===== config.mk =====
export PLATFORM = asap7
export DESIGN_NAME = mem_loader
export DESIGN_NICKNAME = d
export VERILOG_FILES = /design/src/rtl/mem_loader.sv
export SDC_FILE = /design/constraint.sdc
export NUM_CORES = 1
export LEC_CHECK = 0
export ABC_AREA = 1
export BUFFER_PORTS_ARGS = -buffer_cell BUFx2_ASAP7_75t_R
export CORE_MARGIN = 1
export CORE_UTILIZATION = 35
export CORNER = WC
export DETAILED_ROUTE_END_ITERATION = 8
export PLACE_DENSITY_LB_ADDON = 0.3
export SLEW_MARGIN = 20
export SYNTH_ARGS = -nofsm -noshare
export SYNTH_HDL_FRONTEND = slang
export SYNTH_SLANG_ARGS = --single-unit

===== constraint.sdc =====
# times in ps, capacitances in fF
create_clock -name clk -period 1220 [get_ports clk]
set_clock_uncertainty 5 [all_clocks]
set_input_delay 0 -clock clk [delete_from_list [all_inputs] [get_ports clk]]
set_output_delay 0 -clock clk [all_outputs]
set_load 0.5 [all_outputs]

===== src/rtl/mem_loader.sv =====
// mem_loader: streams words into memory, optionally verifies by XOR checksum readback, then triggers execution
`ifndef MEMORY_ADDR_WIDTH
`define MEMORY_ADDR_WIDTH 8
`endif
`ifndef MEMORY_DATA_WIDTH
`define MEMORY_DATA_WIDTH 32
`endif

module mem_loader #(
  parameter int          ADDR_W     = `MEMORY_ADDR_WIDTH,
  parameter int          DATA_W     = `MEMORY_DATA_WIDTH,
  parameter logic [1:0]  FUNC_READ  = 2'b00,
  parameter logic [1:0]  FUNC_WRITE = 2'b01
) (
  input  logic              clk,
  input  logic              rst,
  input  logic              start,
  input  logic [ADDR_W-1:0] base_addr,
  input  logic              verify_en,
  input  logic              in_valid,
  input  logic [DATA_W-1:0] in_data,
  input  logic              in_last,
  output logic              in_ready,
  input  logic              mem_ready,
  input  logic [DATA_W-1:0] read_data,
  output logic              mem_execute,
  output logic [1:0]        mem_func,
  output logic [ADDR_W-1:0] address,
  output logic [DATA_W-1:0] write_data,
  output logic              busy,
  output logic              done,
  output logic              error,
  output logic [ADDR_W-1:0] word_count,
  output logic              exec_start
);
  typedef enum logic [2:0] {
    IDLE, ACCEPT, WR_ISSUE, WR_WAIT, RD_ISSUE, RD_WAIT, FINISH, FAIL
  } state_t;

  state_t            state_q, state_d;
  logic [ADDR_W-1:0] base_q, base_d;
  logic [ADDR_W-1:0] cnt_q, cnt_d;
  logic [ADDR_W-1:0] ptr_q, ptr_d;
  logic [ADDR_W-1:0] ptr_inc;
  logic [ADDR_W-1:0] addr_q, addr_d;
  logic [DATA_W-1:0] wdata_q, wdata_d;
  logic [DATA_W-1:0] wsum_q, wsum_d;
  logic [DATA_W-1:0] rsum_q, rsum_d;
  logic [1:0]        func_q, func_d;
  logic              ver_q, ver_d;
  logic              last_q, last_d;
  logic              first_q, first_d;
  logic              err_q, err_d;

  assign mem_func   = func_q;
  assign address    = addr_q;
  assign write_data = wdata_q;
  assign word_count = cnt_q;
  assign error      = err_q;
  assign busy       = state_q != IDLE;

  always_ff @(posedge clk or posedge rst) begin
    if (rst) begin
      state_q <= IDLE;
      base_q  <= '0;
      cnt_q   <= '0;
      ptr_q   <= '0;
      addr_q  <= '0;
      wdata_q <= '0;
      wsum_q  <= '0;
      rsum_q  <= '0;
      func_q  <= '0;
      ver_q   <= 1'b0;
      last_q  <= 1'b0;
      first_q <= 1'b0;
      err_q   <= 1'b0;
    end else begin
      state_q <= state_d;
      base_q  <= base_d;
      cnt_q   <= cnt_d;
      ptr_q   <= ptr_d;
      addr_q  <= addr_d;
      wdata_q <= wdata_d;
      wsum_q  <= wsum_d;
      rsum_q  <= rsum_d;
      func_q  <= func_d;
      ver_q   <= ver_d;
      last_q  <= last_d;
      first_q <= first_d;
      err_q   <= err_d;
    end
  end

  always_comb begin
    state_d     = state_q;
    base_d      = base_q;
    cnt_d       = cnt_q;
    ptr_d       = ptr_q;
    addr_d      = addr_q;
    wdata_d     = wdata_q;
    wsum_d      = wsum_q;
    rsum_d      = rsum_q;
    func_d      = func_q;
    ver_d       = ver_q;
    last_d      = last_q;
    first_d     = first_q;
    err_d       = err_q;
    in_ready    = 1'b0;
    mem_execute = 1'b0;
    done        = 1'b0;
    exec_start  = 1'b0;
    ptr_inc     = ptr_q + 1'b1;
    case (state_q)
      IDLE: if (start) begin
        base_d  = base_addr;
        ver_d   = verify_en;
        cnt_d   = '0;
        ptr_d   = '0;
        wsum_d  = '0;
        rsum_d  = '0;
        err_d   = 1'b0;
        state_d = ACCEPT;
      end
      ACCEPT: begin
        in_ready = 1'b1;
        if (in_valid) begin
          wdata_d = in_data;
          last_d  = in_last;
          addr_d  = base_q + ptr_q;
          func_d  = FUNC_WRITE;
          state_d = WR_ISSUE;
        end
      end
      WR_ISSUE: if (mem_ready) begin
        mem_execute = 1'b1;
        first_d     = 1'b1;
        state_d     = WR_WAIT;
      end
      WR_WAIT: begin
        first_d = 1'b0;
        if (!first_q && mem_ready) begin
          cnt_d  = &cnt_q ? cnt_q : cnt_q + 1'b1;
          ptr_d  = ptr_inc;
          wsum_d = wsum_q ^ wdata_q;
          if (!last_q) begin
            state_d = ACCEPT;
          end else if (ver_q) begin
            ptr_d   = '0;
            addr_d  = base_q;
            func_d  = FUNC_READ;
            state_d = RD_ISSUE;
          end else begin
            state_d = FINISH;
          end
        end
      end
      RD_ISSUE: if (mem_ready) begin
        mem_execute = 1'b1;
        first_d     = 1'b1;
        state_d     = RD_WAIT;
      end
      RD_WAIT: begin
        first_d = 1'b0;
        if (!first_q && mem_ready) begin
          rsum_d = rsum_q ^ read_data;
          ptr_d  = ptr_inc;
          if (ptr_inc < cnt_q) begin
            addr_d  = base_q + ptr_inc;
            state_d = RD_ISSUE;
          end else begin
            state_d = (rsum_d == wsum_q) ? FINISH : FAIL;
          end
        end
      end
      FINISH: begin
        done       = 1'b1;
        exec_start = 1'b1;
        state_d    = IDLE;
      end
      FAIL: begin
        err_d   = 1'b1;
        state_d = IDLE;
      end
    endcase
  end
endmodule


==> run_results.csv, run 1 <==
group,metric,value,unit
outcome,result_of_the_run,"complete, no violations",
power_and_ir_drop,peakVddDrop,0.000963,V
floorplanning,floorplan.die_area,418,sq um
placed_design,detailed_place_hpwl,1900,um
setup_path,setup.worst_path.class,"reg2reg",
detailed_routing,route.detailed.vias_per_inst,6.26,
floorplanning,chipWidth,20.5,um
setup_path,crit_required,1302,ps
power_and_ir_drop,p_leak,1710,nW
synthesis,ys_types,39,
finish,fill_cells,1760,
setup_path,worst-r2r-setup-slack,514,ps
flow_run,drv.max_cap_violation_count,0,
synthesis,synthesized_cell_area,119,sq um
synthesis,synth-warning-count,1,
floorplanning,fp.coreArea,338,sq um
synthesis,largest_cells_by_area_after_synthesis,"DFFASRHQNx1_ASAP7_75t_R, XOR2x2_ASAP7_75t_R, AO21x1_ASAP7_75t_R",
clock_tree,clock_tree.htree_level_count,4,
floorplanning,design.portCount,135,
grt,grt_max_degree,85,
placed_design,placement_cell_area,136,sq um
floorplanning,effective_utilization_at_floorplan,0.352,
timing,timing.hold.ws,5.75,ps
finish,final-instance-count-excl-fill,1532,
detailed_routing,dr.pass1.iters,4,
clock_tree,clk_buf_depth,2,
synthesis,asyncSetResetFlopFracSynth,1.00,
timing,final.period_utilization,0.579,
clock_tree,tritoncts_clock_tree,"done",
setup_path,endpoint_type_of_the_worst_setup_path,"flip-flop",
timing,period_needed,706,ps
clock_tree,cts.clk_slew.worst_paths,24,ps
placed_design,portBuffers,133,
detailed_routing,initialDrtViolationCount,197,
synthesis,post_synth_most_frequent_cells,"DFFASRHQNx1_ASAP7_75t_R, INVx1_ASAP7_75t_R, AO21x1_ASAP7_75t_R, AND3x1_ASAP7_75t_R, XOR2x2_ASAP7_75t_R",
power_and_ir_drop,report.power.total,0.580,mW
clock_tree,clkSinkCount,136,
finish,post_route_cells_drive_above_1_share,0.418,
clock_tree,ctsRootBufferMaster,"BUFx4_ASAP7_75t_R",
timing,setup_tns,0,ps
floorplanning,placement_rows,68,
timing,rsz0062_at_grt,"false",
grt,grt_remaining_overflow,0,
grt,aggregate_global_route_resource_usage,0.0838,
setup_path,worstPathMaxFanout,9,
power_and_ir_drop,power.density_cell_area,3580,nW/um^2
min_path,hold_path.class,"in2async",
grt,global_route_wire_length_before_repair,4470,um
synthesis,synthDominantAreaCellType,"DFFASRHQNx1_ASAP7_75t_R",
detailed_routing,drt-wirelength-per-cell,1.84,um
finish,stdcell_area,162,sq um
placed_design,place_worst_setup_slack,420,ps
detailed_routing,detailroute.via_count,9584,
synthesis,synthDominantCellAreaShare,0.433,
clock_tree,postCtsSetupRepairBufs,0,
synthesis,post-synth-top-count-cell,"DFFASRHQNx1_ASAP7_75t_R",
timing,timing_max_transition_violations_final,0,
timing,achievable-frequency,1420,MHz
setup_path,critPathTopFamily,"buffers and inverters",
placed_design,last_weighted_congestion_value_of_the_routability_driven_placer,0.560,
synthesis,avgSynthCellArea,0.139,sq um
setup_path,critPathBufInv,5,
timing,maxSlewHeadroom,0.241,
detailed_routing,routed_wl,2820,um
finish,final-seq-area,51.6,sq um
setup_path,critical_path_startpoint_category,"flip-flop",
finish,syn2layout_area_growth,36.0,%
timing,setup_viol,0,
setup_path,worstPathCellList,"INVx2 > NAND3x1 > BUFx4f > INVx2 > AO21x1 > FAx1 > INVx1 > FAx1 > INVx1 > NAND3x1 > AOI21x1 > NOR2x1 > OAI22x1 > OAI21x1",
setup_path,slowest_cell_on_the_critical_path,"DFFASRHQNx1_ASAP7_75t_R",
detailed_routing,drt_drc_violations_left,0,
finish,multi_input_comb_area,57.9,sq um
timing,hold_viol,0,
synthesis,yosys_most_used_dff,"DFFASRHQNx1_ASAP7_75t_R",
placed_design,placed_cells,1222,
detailed_routing,antenna_violating_nets_left,0,
synthesis,synth_sequential_area_ratio,0.433,
clock_tree,number_of_cts_inserted_buffers,17,
grt,vias_in_the_first_global_route,8962,
timing,worst_pin_slew,243,ps
synthesis,synthCells,856,
finish,num_antenna_cells,0,
synthesis,synth-seq-cells,136,
clock_tree,clkLatencyLatePin,126,ps
setup_path,peak_per_stage_delay_on_the_critical_path,115,ps
setup_path,cp.arrival,788,ps
clock_tree,ctsHoldBuffers,252,
finish,end_of_flow_core_utilization,0.479,
floorplanning,die_h,20.5,um
timing,postLayoutSetupSlackWorst,514,ps
finish,finish.net_count,1465,
[cell families after synthesis]
group,Yosys count,synth area share
buffers and inverters,180,0.0809
and+or+nand+nor,266,0.209
AOI/OAI and AO/OA,191,0.167
adders and majority gates,3,0.00453
other,2,0.000734
xor gates and xnor gates,78,0.105
DFF,136,0.433
[placed cells by master (no fill, tap or decap), drive strengths merged]
| cell | synthesis | layout |
|---|---|---|
| AND2 | 21 | 21 |
| AND3 | 86 | 86 |
| AND4 | 10 | 10 |
| AO21 | 87 | 87 |
| AO22 | 4 | 4 |
| AO32 | 5 | 5 |
| AOI21 | 18 | 18 |
| AOI211 | 1 | 1 |
| AOI22 | 1 | 1 |
| BUF | 45 | 442 |
| DFFASRHQN | 136 | 136 |
| FA | 2 | 2 |
| INV | 135 | 143 |
| MAJ | 1 | 1 |
| NAND2 | 42 | 42 |
| NAND3 | 8 | 8 |
| NOR2 | 31 | 31 |
| NOR3 | 2 | 2 |
| OA21 | 6 | 6 |
| OA211 | 2 | 2 |
| OA22 | 2 | 2 |
| OAI21 | 64 | 64 |
| OAI22 | 1 | 1 |
| OR2 | 1 | 1 |
| OR3 | 65 | 65 |
| TIEHI | 1 | 136 |
| TIELO | 1 | 1 |
| XNOR2 | 1 | 1 |
| XOR2 | 77 | 77 |
[state kept, by name (all words and copies together), names as in the netlist]
name / cells
address: 8
base_q: 8
error: 1
first_q: 1
last_q: 1
mem_func: 1
ptr_q: 8
rsum_q: 32
state_q: 3
ver_q: 1
word_count: 8
write_data: 32
wsum_q: 32
[per-layer routing]
layer | vias up | global-route usage | wire (um)
M2 | 5304 | 0.193 | 1110
M1 | 3700 | - | -
M3 | 483 | 0.172 | 1400
M7 | - | 0 | 0
M4 | 97 | 0.0193 | 202
M6 | 0 | 0 | 0
M5 | 0 | 0.0246 | 103
[worst paths after layout]
path | startpoint | to | cells past startpoint
setup / recovery | state_q[2] | address[5] | 14
setup reg to reg | state_q[2] | address[5] | 14
hold reg to reg | rsum_q[27] | rsum_q[27] | 1
max in group asynchronous | rst | rsum_q[9] | 9
hold / removal | rst | rsum_q[27] | 7
min in group clk | read_data[8] | rsum_q[8] | 7
[power breakdown]
part / total [mW] / internal (mW) / switching (mW)
sequential: 0.167 / 0.142 / 0.0248
clock: 0.103 / 0.0590 / 0.0439
combinational: 0.311 / 0.157 / 0.152
total: 0.580 / 0.358 / 0.220
[worst reg2reg max path, stage by stage (launching register included)]
cell and delay, ps:
DFFASRHQNx1_ASAP7_75t_R 115, INVx2_ASAP7_75t_R 36, NAND3x1_ASAP7_75t_R 39, BUFx4f_ASAP7_75t_R 50, INVx2_ASAP7_75t_R 36, AO21x1_ASAP7_75t_R 51
FAx1_ASAP7_75t_R 64, INVx1_ASAP7_75t_R 40, FAx1_ASAP7_75t_R 68, INVx1_ASAP7_75t_R 32, NAND3x1_ASAP7_75t_R 37, AOI21x1_ASAP7_75t_R 30
NOR2x1_ASAP7_75t_R 24, OAI22x1_ASAP7_75t_R 20, OAI21x1_ASAP7_75t_R 21
[final cells by class]
type,count,share of cell area
Clock buffer,23,0.0264
Multi-Input combinational cell,538,0.357
Timing Repair Buffer,419,0.194
Tap cell,136,0.0245
Inverter,135,0.0382
Clock inverter,8,0.00468
Tie cell,137,0.0370
Sequential cell,136,0.318
No activity file was read; power rests on OpenSTA's default activity.
==> inputs of run 2 (changes only) <==
==> constraint.sdc (replaced) <==
# times in ps, capacitances in fF
create_clock -name clk -period 710 [get_ports clk]
set_clock_uncertainty 5 [all_clocks]
set_input_delay 0 -clock clk [delete_from_list [all_inputs] [get_ports clk]]
set_output_delay 0 -clock clk [all_outputs]
set_load 0.5 [all_outputs]
==> run_results.csv, run 2 (synthesis gave the netlist of run 1 again) <==
group,metric,value,unit
timing,worst_pin_slew,224,ps
timing,period_needed,660,ps
setup_path,crit_required,798,ps
finish,multi_input_comb_area,57.9,sq um
clock_tree,clkSinkCount,136,
finish,mostFrequentLayoutCell,"BUFx2_ASAP7_75t_R",
setup_path,cp.arrival,748,ps
floorplanning,die_h,20.5,um
clock_tree,clock_tree.htree_level_count,4,
floorplanning,design.portCount,135,
timing,hold_viol,0,
setup_path,critical_path_startpoint_category,"flip-flop",
placed_design,place_worst_setup_slack,52.9,ps
detailed_routing,dr.pass1.iters,4,
grt,grt_remaining_overflow,0,
timing,achievable-frequency,1520,MHz
flow_run,drv.max_cap_violation_count,0,
detailed_routing,initialDrtViolationCount,215,
floorplanning,floorplan.die_area,418,sq um
detailed_routing,routed_wl,2880,um
clock_tree,tritoncts_clock_tree,"done",
timing,setup_viol,0,
floorplanning,fp.coreArea,338,sq um
timing,timing_max_transition_violations_final,0,
placed_design,last_weighted_congestion_value_of_the_routability_driven_placer,0.553,
timing,final.period_utilization,0.929,
detailed_routing,detailroute.via_count,9731,
setup_path,setup.worst_path.class,"reg2reg",
placed_design,detailed_place_hpwl,1930,um
finish,finish.net_count,1463,
setup_path,peak_per_stage_delay_on_the_critical_path,114,ps
min_path,hold_path.class,"in2async",
setup_path,worstPathMaxFanout,46,
grt,global_route_wire_length_before_repair,4530,um
power_and_ir_drop,peakVddDrop,0.00179,V
finish,syn2layout_area_growth,35.8,%
power_and_ir_drop,power.density_cell_area,6200,nW/um^2
floorplanning,chipWidth,20.5,um
grt,grt_max_degree,85,
finish,layout.cells.most_common_list,"BUFx2_ASAP7_75t_R, DFFASRHQNx1_ASAP7_75t_R, TIEHIx1_ASAP7_75t_R",
setup_path,critPathTopFamily,"buffers and inverters",
grt,aggregate_global_route_resource_usage,0.0856,
outcome,result_of_the_run,"complete, no violations",
timing,rsz0062_at_grt,"false",
timing,timing.hold.ws,0.0143,ps
clock_tree,cts.clk_slew.worst_paths,24,ps
finish,final-seq-area,51.6,sq um
timing,setup_tns,0,ps
setup_path,slowest_cell_on_the_critical_path,"DFFASRHQNx1_ASAP7_75t_R",
grt,vias_in_the_first_global_route,9225,
setup_path,critPathBufInv,3,
finish,post_route_cells_drive_above_1_share,0.418,
setup_path,crit_top_cell,"AOI21x1_ASAP7_75t_R",
clock_tree,clkLatencyLatePin,127,ps
clock_tree,ctsRootBufferMaster,"BUFx4_ASAP7_75t_R",
clock_tree,clk_buf_depth,2,
detailed_routing,drt-wirelength-per-cell,1.88,um
setup_path,endpoint_type_of_the_worst_setup_path,"flip-flop",
placed_design,portBuffers,133,
detailed_routing,drt_drc_violations_left,0,
floorplanning,effective_utilization_at_floorplan,0.352,
timing,maxSlewHeadroom,0.299,
detailed_routing,antenna_violating_nets_left,0,
detailed_routing,route.detailed.vias_per_inst,6.36,
finish,fill_cells,1755,
floorplanning,placement_rows,68,
clock_tree,number_of_cts_inserted_buffers,17,
finish,num_antenna_cells,0,
power_and_ir_drop,p_leak,1700,nW
setup_path,worstPathCellList,"INVx2 > NAND3x1 > BUFx3 > NAND2x1 > OAI21x1 > FAx1 > INVx1 > NAND3x1 > AOI21x1 > AOI21x1 > NAND2x1 > AOI21x1 > OAI21x1",
timing,postLayoutSetupSlackWorst,50.5,ps
-- run 2: cell types whose count changed in the layout (fill, tap and decap cells not counted), sizes merged --
cell / delta
CKINVDC: +2
BUF: -3
-- run 2: power breakdown --
group / switching [mW] / internal, mW / total (mW)
Sequential: 0.0428 / 0.243 / 0.286
Combinational: 0.263 / 0.270 / 0.535
Clock: 0.0796 / 0.102 / 0.182
Total: 0.386 / 0.615 / 1.00
-- run 2: path summary, 6_finish.rpt --
check,from,end,slack (ps),cells past startpoint
max reg2reg,state_q[2],address[7],50,13
max in group asynchronous,rst,write_data[30],604,6
min reg2reg,rsum_q[12],rsum_q[12],79,1
min,rst,address[0],0.01,6
min in group clk,read_data[15],rsum_q[15],6,7
max,state_q[2],address[7],50,13
-- run 2: per-stage QoR --
step / total power [mW] / instance area [sq um] / utilization / instances
final: 1.00 / 162 / 0.479 / 1531
after floorplan: 0.680 / 125 / - / 991
after global routing: 1.04 / 162 / 0.479 / 1531
after detailed placement: 0.758 / 136 / 0.403 / 1225
after CTS: 1.00 / 160 / 0.474 / 1509
after global placement: 0.754 / 136 / 0.403 / 1225
-- run 2: worst register-to-register path: cells and delay by family, from the launching register on --
family | cells | stage delay (ps)
buffers and inverters | 3 | 181
AND/OR/NAND/NOR | 4 | 132
AO/OA/AOI/OAI | 5 | 132
flip-flops | 1 | 114
adder cells (fa/ha/maj) | 1 | 62
-- run 2: what timing repair did --
action,4_1_cts,5_1_grt
hold buffers,252,22
setup buffers,0,0
hold endpoints to repair,131,19
-- run 2: layout make-up --
cell class,instances,share of cell area
clock buffers,22,0.0259
clock inverters,10,0.00874
inverters,135,0.0381
multi-input cells,538,0.358
flip-flops and latches,136,0.319
well taps,136,0.0245
tie cells,137,0.0370
repair buffers,417,0.189
-- run 2: per-layer routing --
layer,routed length [um],GRT usage
M2,1100,0.195
M3,1420,0.176
M4,253,0.0219
M5,105,0.0244
M6,0,0
M7,0,0
==> inputs of run 3 (changes only) <==
--- a/config.mk
+++ b/config.mk
@@ -8,7 +8,7 @@
 export ABC_AREA = 1
 export BUFFER_PORTS_ARGS = -buffer_cell BUFx2_ASAP7_75t_R
 export CORE_MARGIN = 1
-export CORE_UTILIZATION = 35
+export CORE_UTILIZATION = 34
 export CORNER = WC
 export DETAILED_ROUTE_END_ITERATION = 8
 export PLACE_DENSITY_LB_ADDON = 0.3
==> run_results.csv, run 3 (synthesis gave the netlist of run 1 again) <==
group,metric,value,unit
finish,layout.cells.most_common_list,"BUFx2_ASAP7_75t_R, DFFASRHQNx1_ASAP7_75t_R, TIEHIx1_ASAP7_75t_R",
floorplanning,chipWidth,20.7,um
flow_run,drv.max_cap_violation_count,0,
finish,end_of_flow_core_utilization,0.466,
floorplanning,floorplan.die_area,429,sq um
timing,rsz0062_at_grt,"false",
finish,num_antenna_cells,0,
clock_tree,clkSinkCount,136,
setup_path,setup.worst_path.class,"reg2reg",
detailed_routing,dr.pass1.iters,4,
power_and_ir_drop,p_leak,1700,nW
setup_path,reg2regPathDepth,13,
timing,period_needed,659,ps
power_and_ir_drop,power.density_cell_area,6110,nW/um^2
floorplanning,die_h,20.7,um
setup_path,endpoint_type_of_the_worst_setup_path,"flip-flop",
clock_tree,clk_buf_depth,2,
finish,syn2layout_area_growth,36.3,%
grt,global_route_wire_length_before_repair,4510,um
setup_path,cp.arrival,744,ps
timing,setup_viol,0,
clock_tree,postCtsSetupRepairBufs,0,
finish,finish.net_count,1471,
timing,achievable-frequency,1520,MHz
timing,setup_tns,0,ps
grt,grt_remaining_overflow,0,
detailed_routing,routed_wl,2890,um
clock_tree,number_of_cts_inserted_buffers,17,
setup_path,worstPathCellList,"INVx2 > NAND3x1 > BUFx3 > NAND2x1 > OAI21x1 > FAx1 > INVx1 > NAND3x1 > AOI21x1 > AOI21x1 > NAND2x1 > AOI21x1 > OAI21x1",
finish,mostFrequentLayoutCell,"BUFx2_ASAP7_75t_R",
setup_path,worstPathMaxFanout,46,
finish,post_route_cells_drive_above_1_share,0.421,
grt,grt_max_degree,82,
floorplanning,effective_utilization_at_floorplan,0.342,
outcome,result_of_the_run,"complete, no violations",
timing,timing_max_transition_violations_final,0,
floorplanning,design.portCount,135,
clock_tree,ctsHoldBuffers,253,
timing,worst_pin_slew,240,ps
clock_tree,cts.clk_slew.worst_paths,24,ps
clock_tree,clkLatencyLatePin,126,ps
grt,vias_in_the_first_global_route,9049,
power_and_ir_drop,report.power.total,0.992,mW
setup_path,peak_per_stage_delay_on_the_critical_path,114,ps
min_path,whs_path_depth,7,
detailed_routing,detailroute.via_count,9712,
detailed_routing,drt_drc_violations_left,0,
finish,multi_input_comb_area,57.9,sq um
floorplanning,fp.coreArea,348,sq um
detailed_routing,drt-m2-wl,1110,um
setup_path,critical_path_startpoint_category,"flip-flop",
clock_tree,clock_tree.htree_level_count,4,
floorplanning,placement_rows,69,
clock_tree,ctsRootBufferMaster,"BUFx4_ASAP7_75t_R",
setup_path,slowest_cell_on_the_critical_path,"DFFASRHQNx1_ASAP7_75t_R",
finish,fill_cells,1791,
detailed_routing,drt-wirelength-per-cell,1.88,um
grt,aggregate_global_route_resource_usage,0.0823,
clock_tree,tritoncts_clock_tree,"done",
min_path,hold_path.class,"in2reg",
timing,final.period_utilization,0.929,
power_and_ir_drop,peakVddDrop,0.00177,V
detailed_routing,m4_wire_length,230,um
timing,maxSlewHeadroom,0.251,
timing,hold_viol,0,
placed_design,portBuffers,133,
detailed_routing,route.detailed.vias_per_inst,6.31,
detailed_routing,initialDrtViolationCount,172,
placed_design,last_weighted_congestion_value_of_the_routability_driven_placer,0.574,
finish,final-seq-area,51.6,sq um
detailed_routing,antenna_violating_nets_left,0,
setup_path,crit_top_cell,"AOI21x1_ASAP7_75t_R",
detailed_routing,m3_wirelength,1430,um
placed_design,detailed_place_hpwl,1920,um
setup_path,crit_required,795,ps
run 3: cell types whose count changed in the layout (fill, tap and decap cells not counted), sizes merged:
cell,previous run,this run
INV,143,144
BUF,439,444
CKINVDC,2,3
run 3: worst max-delay path, delay by kind of cell (launching register included):
family,cells,cell delay (ps)
flops,1,114
simple gates,4,127
buf+inv,3,180
compound gates,5,131
fa+ha+maj,1,61
run 3: cell type report:
class                           instances  share of cell area
Timing Repair Buffer                  425               0.193
Tap cell                              138              0.0248
Inverter                              135              0.0380
Sequential cell                       136               0.318
Tie cell                              137              0.0369
Multi-Input combinational cell        538               0.357
Clock buffer                           19              0.0233
Clock inverter                         12              0.0105
run 3: per-stage QoR:
step | worst slack, ps | cells | instance area [sq um] | hold slack, ps
after floorplan | 4.72 | 991 | 125 | 5.60
after global placement | 60.3 | 1227 | 136 | 31.5
after detailed placement | 50.8 | 1227 | 136 | 32.4
after CTS | 43.2 | 1511 | 160 | -63.5
after global routing | 19.1 | 1540 | 162 | 1.02
final | 50.6 | 1540 | 162 | 7.26
run 3: path summary, 6_finish.rpt:
path	start	to	slack, ps
min	read_data[12]	rsum_q[12]	7
min in group asynchronous	rst	write_data[24]	7
max	state_q[2]	address[7]	51
min reg2reg	mem_func[0]	mem_func[0]	78
max reg2reg	state_q[2]	address[7]	51
max in group asynchronous	rst	rsum_q[24]	604
run 3: metal layers:
metal,vias to the layer above,share of wire,global-route usage
M1,3712,-,-
M2,5363,0.38,0.190
M3,526,0.49,0.166
M5,0,0.042,0.0309
M4,111,0.080,0.0168
M6,0,0,0
M7,-,0,0
run 3: report_power, final:
group,switching (mW),leakage [nW],total (mW),internal (mW)
registers,0.0429,284,0.286,0.243
clock network,0.0786,95.4,0.173,0.0940
logic,0.262,1330,0.533,0.270
